File: config.mk
export PLATFORM = ihp-sg13g2
export DESIGN_NAME = score_keeper
export DESIGN_NICKNAME = d
export VERILOG_FILES = /design/src/rtl/score_keeper.sv
export SDC_FILE = /design/constraint.sdc
export NUM_CORES = 1
export LEC_CHECK = 0
export ABC_AREA = 1
export BUFFER_PORTS_ARGS = -buffer_cell sg13g2_buf_2
export CAP_MARGIN = 10
export CORE_MARGIN = 17
export CORE_UTILIZATION = 45
export DETAILED_ROUTE_END_ITERATION = 8
export SLEW_MARGIN = 20
export SYNTH_ARGS = -nofsm -noshare
export SYNTH_HDL_FRONTEND = slang
export SYNTH_SLANG_ARGS = --single-unit
export TNS_END_PERCENT = 5
File: constraint.sdc
create_clock -name clk_1khz -period 1.6 [get_ports clk_1khz]
set_input_delay 0.24 -clock clk_1khz [delete_from_list [all_inputs] [get_ports clk_1khz]]
set_output_delay 0.24 -clock clk_1khz [all_outputs]
set_load 0.005 [all_outputs]
File: src/rtl/score_keeper.sv
// Two-player BCD score keeper: edge-detected up/down requests, saturating 00..99,
// win detection (score >= WIN_SCORE with lead >= WIN_MARGIN) and undo out of GAME_OVER.
module score_keeper #(
  parameter int unsigned WIN_SCORE  = 11,
  parameter int unsigned WIN_MARGIN = 2
) (
  input  logic       clk_1khz,
  input  logic       rst_ni,
  input  logic       up_a_i,
  input  logic       down_a_i,
  input  logic       up_b_i,
  input  logic       down_b_i,
  input  logic       clear_i,
  output logic [7:0] score_a_o,
  output logic [7:0] score_b_o,
  output logic       game_over_o,
  output logic [1:0] winner_o,
  output logic       changed_o
);

  typedef enum logic {PLAYING, GAME_OVER} state_e;

  localparam logic [1:0] WIN_NONE = 2'b00;
  localparam logic [1:0] WIN_A    = 2'b01;
  localparam logic [1:0] WIN_B    = 2'b10;
  localparam logic [7:0] WIN_S    = 8'(WIN_SCORE);
  localparam logic [7:0] WIN_M    = 8'(WIN_MARGIN);

  state_e     state_q, state_d;
  logic [1:0] winner_q, winner_d;
  logic [7:0] score_a_q, score_a_d, score_b_q, score_b_d;
  logic       changed_q, changed_d;
  logic       up_a_q, down_a_q, up_b_q, down_b_q;

  function automatic logic [7:0] bcd_inc(input logic [7:0] v);
    if (v == 8'h99)         return v;
    else if (v[3:0] == 4'd9) return {v[7:4] + 4'd1, 4'd0};
    else                    return {v[7:4], v[3:0] + 4'd1};
  endfunction

  function automatic logic [7:0] bcd_dec(input logic [7:0] v);
    if (v == 8'h00)         return v;
    else if (v[3:0] == 4'd0) return {v[7:4] - 4'd1, 4'd9};
    else                    return {v[7:4], v[3:0] - 4'd1};
  endfunction

  // Opposing up and down events cancel; saturation leaves the value unchanged.
  function automatic logic [7:0] score_step(input logic [7:0] v, input logic up, input logic dn);
    if (up && !dn)      return bcd_inc(v);
    else if (dn && !up) return bcd_dec(v);
    else                return v;
  endfunction

  function automatic logic [7:0] bcd2bin(input logic [7:0] v);
    return ({4'd0, v[7:4]} * 8'd10) + {4'd0, v[3:0]};
  endfunction

  logic       ev_up_a, ev_dn_a, ev_up_b, ev_dn_b, playing;
  logic [7:0] bin_a, bin_b, nxt_a, nxt_b;
  logic       win_a, win_b;

  always_comb begin
    ev_up_a = up_a_i   & ~up_a_q;
    ev_dn_a = down_a_i & ~down_a_q;
    ev_up_b = up_b_i   & ~up_b_q;
    ev_dn_b = down_b_i & ~down_b_q;
    playing = (state_q == PLAYING);

    bin_a = bcd2bin(score_a_q);
    bin_b = bcd2bin(score_b_q);
    win_a = (bin_a >= WIN_S) && (bin_a >= bin_b + WIN_M);
    win_b = (bin_b >= WIN_S) && (bin_b >= bin_a + WIN_M);

    nxt_a = score_step(score_a_q, ev_up_a & playing, ev_dn_a);
    nxt_b = score_step(score_b_q, ev_up_b & playing, ev_dn_b);

    state_d   = state_q;
    winner_d  = WIN_NONE;
    score_a_d = nxt_a;
    score_b_d = nxt_b;
    changed_d = (nxt_a != score_a_q) || (nxt_b != score_b_q);

    // The win condition is evaluated on the registered scores, so game over trails the score by a cycle.
    case (state_q)
      PLAYING:   if (win_a || win_b) state_d = GAME_OVER;
      GAME_OVER: if (!(win_a || win_b)) state_d = PLAYING;
      default:   state_d = PLAYING;
    endcase
    if (state_d == GAME_OVER) winner_d = win_a ? WIN_A : WIN_B;

    if (clear_i) begin
      state_d   = PLAYING;
      winner_d  = WIN_NONE;
      score_a_d = 8'h00;
      score_b_d = 8'h00;
      changed_d = 1'b0;
    end
  end

  always_ff @(posedge clk_1khz or negedge rst_ni) begin
    if (!rst_ni) begin
      state_q   <= PLAYING;
      winner_q  <= WIN_NONE;
      score_a_q <= 8'h00;
      score_b_q <= 8'h00;
      changed_q <= 1'b0;
      up_a_q    <= 1'b0;
      down_a_q  <= 1'b0;
      up_b_q    <= 1'b0;
      down_b_q  <= 1'b0;
    end else begin
      state_q   <= state_d;
      winner_q  <= winner_d;
      score_a_q <= score_a_d;
      score_b_q <= score_b_d;
      changed_q <= changed_d;
      up_a_q    <= up_a_i;
      down_a_q  <= down_a_i;
      up_b_q    <= up_b_i;
      down_b_q  <= down_b_i;
    end
  end

  assign score_a_o   = score_a_q;
  assign score_b_o   = score_b_q;
  assign game_over_o = (state_q == GAME_OVER);
  assign winner_o    = winner_q;
  assign changed_o   = changed_q;

endmodule
Word-level counts from Yosys, hierarchy flattened:

Cells that the tools add are included.

* add/subtract/negate cells: 12
* multiply operators: 2
* magnitude comparators: 4
* equal/unequal tests: 6
* mux-type cells: 20
* bitwise gates (word level): 11
* reductions and logical operators: 16

Operators with widths (count)
* 2-to-1 mux 8 bit: 14
* adder 4 x 1 -> 4 bit (second input constant): 4
* adder 8 x 2 -> 8 bit (second input constant): 2
* adder 8 x 4 -> 8 bit: 2
* == test 8 bit (second input constant): 2
* greater-or-equal comparator 8 x 4 -> 1 bit (second input constant): 2
* greater-or-equal comparator 8 bit: 2
* logical NOT 8 bit: 2
* != test 8 bit: 2
* subtractor 4 x 1 -> 4 bit (second input constant): 4
* multiplier 4 x 3 -> 7 bit (second input constant): 2
* == test 4 bit (second input constant): 2
* logical NOT 4 bit: 2
* bitwise AND 1 bit: 6
* logical AND 1 bit: 6
* 2-to-1 mux 2 bit: 3
* NOT 1 bit: 5
* logical NOT 1 bit: 4
* 2-to-1 mux 1 bit: 3
* logical OR 1 bit: 2

* register bits after elaboration: 24
* input bits: 7
* output and inout port bits: 20
* word-level logic and storage cells: 80

Longest topological paths before layout:

Gate-level depths: netlist of run 1.

* depth after elaboration: 10
* gate-level depth with buffers: 17
* gate-level depth less buffers: 17

Least setup slack after synthesis of run 1:

OpenSTA, ideal clock, no wires.

* path type: flip-flop to flip-flop
* start: reg score_b_q[4], in the netlist score_b_o[4]
* end: reg state_q, in the netlist game_over_o
* setup time: 0.117 ns
* arrival time: 1.369 ns
* data required time: 1.483 ns
* slack: 0.114 ns
* stages on the path, launching flop included: 15
* path buffers: 1
* period minus slack after synthesis: 1.486 ns
* path through: dfrbpq_1 > buf_16 > nand2_2 > o21ai_1 > a21oi_2 > nor3_2 > xnor2_1 > nand2_2 > nand2_2 > a21oi_2 > nand2_2 > nand2_2 > nand2_2 > nand2_2 > nand2_1

* cells in the longest elaborated chain, start to end: 8
* elaborated cells on any way between the ends: 11
* those cells by class: 2 x add/sub; 1 x mul; 3 x order compare; 2 x mux; 3 x reduce/logical

RTL lines
* start: declaration: line 31 `logic [7:0] score_a_q, score_a_d, score_b_q, score_b_d;`
* start signal: assignment: line 115 `score_b_q <= score_b_d;`
* multiplier 4 x 3 -> 7 bit (*): line 55 `return ({4'd0, v[7:4]} * 8'd10) + {4'd0, v[3:0]};`
* adder 8 x 4 -> 8 bit (*): line 55
* adder 8 x 2 -> 8 bit: line 71 `win_a = (bin_a >= WIN_S) && (bin_a >= bin_b + WIN_M);`
* greater-or-equal comparator 8 bit: line 71
* logical AND 1 bit: line 71
* logical OR 1 bit (*): line 85, 86
* 2-to-1 mux 1 bit (*): line 85, 86
* 2-to-1 mux 1 bit (*): line 91 `if (clear_i) begin`
* named net state_d: line 29 `state_e state_q, state_d;`
* end signal: assignment: line 112 `state_q <= state_d;`
* end: declaration: line 29

The timed path passes the listed nets; every way through them passes the cells marked *.

Worst setup path in the final report of run 1:

* start: reg score_a_q[4], in the netlist score_a_o[4]
* end: reg state_q, in the netlist game_over_o

* cells in the longest elaborated chain, start to end: 8
* elaborated cells on any way between the ends: 11
* those cells by class: 2 x add/sub; 1 x mul; 3 x order compare; 2 x mux; 3 x reduce/logical

RTL lines
* start: declaration: line 31
* start signal: assignment: line 114 `score_a_q <= score_a_d;`
* multiplier 4 x 3 -> 7 bit (*): line 55
* adder 8 x 4 -> 8 bit (*): line 55
* adder 8 x 2 -> 8 bit: line 72 `win_b = (bin_b >= WIN_S) && (bin_b >= bin_a + WIN_M);`
* greater-or-equal comparator 8 bit: line 72
* logical AND 1 bit: line 72
* logical OR 1 bit (*): line 85, 86
* 2-to-1 mux 1 bit (*): line 85, 86
* 2-to-1 mux 1 bit (*): line 91
* named net state_d: line 29

Marks and branches as above.

==> flow_metrics.tcl, run 1 <==
set metrics [dict create \
    setup_violations 0 \
    drc 0 \
    ios 27 \
    multi_input_area_um2 2750 \
    drt_iter0_markers 123 \
    root_buffer "buf_4" \
    vdd_drop_max_uv 5820 \
    cp.arrival_ns 1.65 \
    antenna_found_initial 0 \
    globalRouteTotalUtil 0.0668 \
    tap_cells 0 \
    dpl_worst_slack_ns -0.00534 \
    grt_pass1_vias 2387 \
    worst_slack_ns 0.0409 \
    path_buf_inv 0 \
    coreArea_um2 9120 \
    fin_crit_sh 0.974 \
    cts_hold_buf 0 \
    max_stage_delay_ns 0.22 \
    crit_chain "xnor2_1 -> nand2_2 -> a21oi_2 -> xor2_1 -> nand3_1 -> nand2_1 -> nand2_1 -> a21oi_2 -> nand2_2 -> nand2_2 -> nand2_2 -> nand2_2 -> nand2_2" \
    fillers 583 \
    drt_wl_total_um 8430 \
    rsz0062_at_grt "yes" \
    nNetsFinal 453 \
    place_congestion 0.482 \
    register_area_um2 1190 \
    tightest_slew_ns 0.353 \
    grt_overflow 0 \
    cts_htree_levels 2 \
    cts_tree "built" \
    synth-seq-cells 24 \
    synthCells 364 \
    cts.clk_slew.worst_paths_ns 0.05 \
    cts_buffers 5 \
    ys_seq_area_frac 0.277 \
    hold_viol_final 0 \
    place_area_um2 4600 \
    grt_pass1_wl_um 13600 \
    final_cell_area_um2 4940 \
    die_w_um 131 \
    dieArea_um2 17200 \
    path_class "reg -> reg" \
    power.density_nw_per_um2 460 \
    wl_per_cell_um 19.0 \
    drtAntennaViolNets 0 \
    p_leak_nw 274 \
    antenna-diode-count 0 \
    cp_slowest_cell "dfrbpq_2" \
    dp.final_hpwl_um 6610 \
    status "completed" \
    cp_max_fo 5 \
    endpoint_kind "flop" \
    min_path_type "in -> reg" \
    setup_tns_ns 0 \
    yosys_warnings 1 \
    vias 2474 \
    drv_fanout 0 \
    final_cell_mix "buf_1, nand2_1, inv_1" \
    syn2layout_area_growth_pct 16.5 \
    slew_viol_final 0 \
    numPortBuffers 26 \
    layout_commonest_cell "buf_1" \
    max_slew_margin 0.859 \
    cts_sinks 24 \
    die_h_um 131 \
    clockBufferDepth 2 \
    grt_max_degree 9 \
    period_minus_slack_ns 1.56 \
    dr.pass1.iters 4 \
    synth.distinct_cells 28 \
    cp.required_ns 1.69 \
    max_cap_violations 0 \
    synth_area_um2 4240 \
    start_util 0.465 \
    fmaxAchievable_mhz 641 \
    synth_area_per_cell_um2 11.6 \
    skew_ns 0.00429 \
    start_kind "flop" \
    critPathTopFamily "simple AND/OR/NAND/NOR gates" \
    layout-drive-gt1-share 0.187 \
    rows 25 \
    clock_latency_ns 0.20 \
    cp_common_cell "nand2_2" \
    syn-num-nets 371 \
    vias_per_cell 5.57 \
]
## synthesized netlist by cell type, drive strengths merged
library cell / count / share of area
nand2: 75 / 0.14
nand4: 2 / 0.0051
nor4: 4 / 0.010
buf: 7 / 0.029
xnor2: 20 / 0.068
nor3: 18 / 0.040
xor2: 8 / 0.027
a21oi: 41 / 0.093
nand2b: 8 / 0.018
a21o: 2 / 0.0060
dfrbpq: 24 / 0.28
nand3b: 4 / 0.012
a221oi: 7 / 0.024
inv: 49 / 0.063
nor2b: 7 / 0.015
o21ai: 19 / 0.041
and2: 2 / 0.0043
a22oi: 2 / 0.0051
nor2: 48 / 0.086
nand3: 17 / 0.036
## cell type report
type                            count  share of cell area
Multi-Input combinational cell    284               0.556
Sequential cell                    24               0.240
Timing Repair Buffer               82               0.135
Inverter                           49              0.0540
Clock buffer                        5              0.0147
## sequential cells by signal, summed over array words and instances (netlist names)
name         cells
score_a_o        8
score_b_o        8
winner_o         2
up_a_q           1
changed_o        1
down_b_q         1
game_over_o      1
down_a_q         1
up_b_q           1
## metrics by stage
step	util	cells	power [mW]	hold slack (ns)
after floorplan	-	364	1.67	0.272
after global placement	0.504	417	1.91	0.338
after detailed placement	0.504	417	1.92	0.338
after CTS	0.517	427	2.18	0.124
after global routing	0.541	444	2.44	0.117
final	0.541	444	2.27	0.134
## final timing paths
kind | start | end | slack (ns) | cells after the start
max | score_a_o[4]$_DFF_PN0_ | game_over_o$_DFF_PN0_ | 0.04 | 13
min | down_a_i | down_a_q$_DFF_PN0_ | 0.13 | 1
max reg2reg | score_a_o[4]$_DFF_PN0_ | game_over_o$_DFF_PN0_ | 0.04 | 13
min reg2reg | score_a_o[3]$_DFF_PN0_ | score_a_o[2]$_DFF_PN0_ | 0.37 | 2
max in group asynchronous | rst_ni | changed_o$_DFF_PN0_ | 1.04 | 2
min in group asynchronous | rst_ni | score_a_o[5]$_DFF_PN0_ | 0.23 | 1
## cells by family after synthesis
group,Yosys count,share of synthesized area
AOI/OAI and AO/OA,71,0.169
xor gates and xnor gates,28,0.0959
buffers and inverters,56,0.0920
DFF,24,0.277
and+or+nand+nor,185,0.366
## per-layer routing
| layer | vias up | GRT usage | wire, um |
|---|---|---|---|
| Metal1 | 1370 | - | - |
| Metal3 | 59 | 0.103 | 3480 |
| Metal5 | - | 0 | 0 |
| Metal2 | 1045 | 0.173 | 4600 |
| Metal4 | 0 | 0 | 352 |
## where the power goes
part | internal, mW | switching [mW]
sequential | 0.938 | 0.0571
combinational | 0.427 | 0.594
clock | 0.116 | 0.141
## worst reg2reg max path: stages (launching register included)
cell and delay (ns):
dfrbpq_2 0.22, xnor2_1 0.17, nand2_2 0.10, a21oi_2 0.12, xor2_1 0.18, nand3_1 0.20
nand2_1 0.09, nand2_1 0.08, a21oi_2 0.07, nand2_2 0.06, nand2_2 0.03, nand2_2 0.04
nand2_2 0.04, nand2_2 0.04
## what timing repair did
action | CTS | global route
pin swaps | 1 | 24
resized for setup | 1 | 26
setup endpoints to repair | 2 | 3
setup buffers | 5 | 17
Power figures use the tool's default switching activity.
==> run 2: changes to the inputs <==
--- a/config.mk
+++ b/config.mk
@@ -11,6 +11,7 @@
 export CORE_MARGIN = 17
 export CORE_UTILIZATION = 45
 export DETAILED_ROUTE_END_ITERATION = 8
+export RECOVER_POWER = 25
 export SLEW_MARGIN = 20
 export SYNTH_ARGS = -nofsm -noshare
 export SYNTH_HDL_FRONTEND = slang
==> flow_metrics.tcl, run 2 (synthesis gave the netlist of run 1 again) <==
set metrics [dict create \
    max_slew_margin 0.857 \
    cp.arrival_ns 1.65 \
    nNetsFinal 453 \
    ios 27 \
    pwr-share-clk 0.113 \
    crit_chain "xnor2_1 -> nand2_2 -> a21oi_2 -> xor2_1 -> nand3_1 -> nand2_1 -> nand2_1 -> a21oi_2 -> nand2_2 -> nand2_2 -> nand2_2 -> nand2_2 -> nand2_2" \
    grt_max_degree 9 \
    path_buf_inv 0 \
    final_cell_mix "buf_1, nand2_1, inv_1" \
    tap_cells 0 \
    period_minus_slack_ns 1.56 \
    cts_buffers 5 \
    numPortBuffers 26 \
    die_h_um 131 \
    cp_common_cell "nand2_2" \
    dp.final_hpwl_um 6610 \
    antenna-diode-count 0 \
    drt_iter0_markers 123 \
    skew_ns 0.00434 \
    fin_crit_sh 0.974 \
    hold_viol_final 0 \
    p_leak_nw 275 \
    fmaxAchievable_mhz 641 \
    drv_fanout 0 \
    rows 25 \
    vias 2471 \
    cp_slowest_cell "dfrbpq_2" \
    layout-drive-gt1-share 0.178 \
    clock_latency_ns 0.20 \
    cts_sinks 24 \
    cts_htree_levels 2 \
    drc 0 \
    die_w_um 131 \
    fillers 581 \
    path_class "reg -> reg" \
    wl_per_cell_um 19.0 \
    switching_share 0.349 \
    min_path_type "in -> reg" \
    combPwrFrac 0.449 \
    cts.clk_slew.worst_paths_ns 0.05 \
    dr.pass1.iters 4 \
    cp.required_ns 1.69 \
    p_int_mw 1.48 \
    layout_commonest_cell "buf_1" \
    grt_overflow 0 \
    status "completed" \
    p_switching_uw 792 \
    dieArea_um2 17200 \
    power.density_nw_per_um2 461 \
    drt_wl_total_um 8420 \
    globalRouteTotalUtil 0.0668 \
    setup_violations 0 \
    clockBufferDepth 2 \
    place_congestion 0.482 \
    drtAntennaViolNets 0 \
    slew_viol_final 0 \
    antenna_found_initial 0 \
    endpoint_kind "flop" \
    syn2layout_area_growth_pct 16.3 \
    vdd_drop_max_uv 6140 \
    power.total_mw 2.27 \
    tightest_slew_ns 0.357 \
    grt_pass1_wl_um 13600 \
    max_stage_delay_ns 0.22 \
    coreArea_um2 9120 \
    grt_pass1_vias 2387 \
    rsz0062_at_grt "yes" \
    sequentialPowerShare 0.438 \
    worst_hold_slack_ns 0.131 \
    cts_tree "built" \
    cp_max_fo 5 \
    critPathTopFamily "simple AND/OR/NAND/NOR gates" \
    max_cap_violations 0 \
    root_buffer "buf_4" \
    start_kind "flop" \
    start_util 0.465 \
    vias_per_cell 5.57 \
]
## run 2: cell types whose count changed in the layout (fill, tap and decap cells not counted)
cell	before	now
buf_2	29	25
buf_1	52	56
## run 2: power by group through the flow
stage / sequential (mW) / combinational, mW / clock, mW
floorplan: 0.997 / 0.673 / 0
global placement: 1.01 / 0.903 / 0
global route: 1.01 / 1.15 / 0.286
CTS: 0.996 / 0.921 / 0.266
detailed placement: 1.01 / 0.910 / 0
finish: 0.995 / 1.02 / 0.257
## run 2: cell type report
cell class / instances / area (um2) / area share
clock buffer: 5 / 72.6 / 0.0147
multi-input combinational: 284 / 2750 / 0.557
timing repair buffer: 82 / 657 / 0.133
inverter: 49 / 267 / 0.0541
sequential: 24 / 1190 / 0.241
## run 2: per-layer routing
metal   vias to the layer above  wire length, um  GRT usage
Metal2                     1043             4590      0.173
Metal4                        0              357          0
Metal3                       58             3470      0.103
Metal1                     1370                -          -
Metal5                        -                0          0
## run 2: stage by stage
step                      setup TNS, ns  utilization  instances  cell area [um2]  setup slack [ns]
after floorplan                       0            -        364             4240             0.114
after global placement                0        0.504        417             4600            0.0385
after detailed placement       -0.00534        0.504        417             4600          -0.00534
after CTS                             0        0.517        427             4710           0.00617
after global routing             -0.141        0.541        444             4930           -0.0631
final                                 0        0.541        444             4930            0.0409
## run 2: path summary, 6_finish.rpt
path	slack [ns]	start	endpoint	depth (start not counted)
min	0.13	down_a_i	down_a_q$_DFF_PN0_	1
min in group asynchronous	0.26	rst_ni	score_a_o[5]$_DFF_PN0_	1
max reg2reg	0.04	score_a_o[4]$_DFF_PN0_	game_over_o$_DFF_PN0_	13
max in group asynchronous	1.01	rst_ni	changed_o$_DFF_PN0_	2
min reg2reg	0.37	score_a_o[3]$_DFF_PN0_	score_a_o[2]$_DFF_PN0_	2
max	0.04	score_a_o[4]$_DFF_PN0_	game_over_o$_DFF_PN0_	13
## run 2: worst reg2reg max path, stage delays in order, from the launching register on
cell and delay (ns):
dfrbpq_2 0.22, xnor2_1 0.17, nand2_2 0.10, a21oi_2 0.12, xor2_1 0.18, nand3_1 0.20, nand2_1 0.09, nand2_1 0.08
a21oi_2 0.07, nand2_2 0.06, nand2_2 0.03, nand2_2 0.04, nand2_2 0.04, nand2_2 0.04
## run 2: timing repair
item / CTS / global route
pin swaps: 1 / 24
setup endpoints to repair: 2 / 3
hold buffers: 0 / 0
gates resized for setup: 1 / 26
setup buffers: 5 / 17
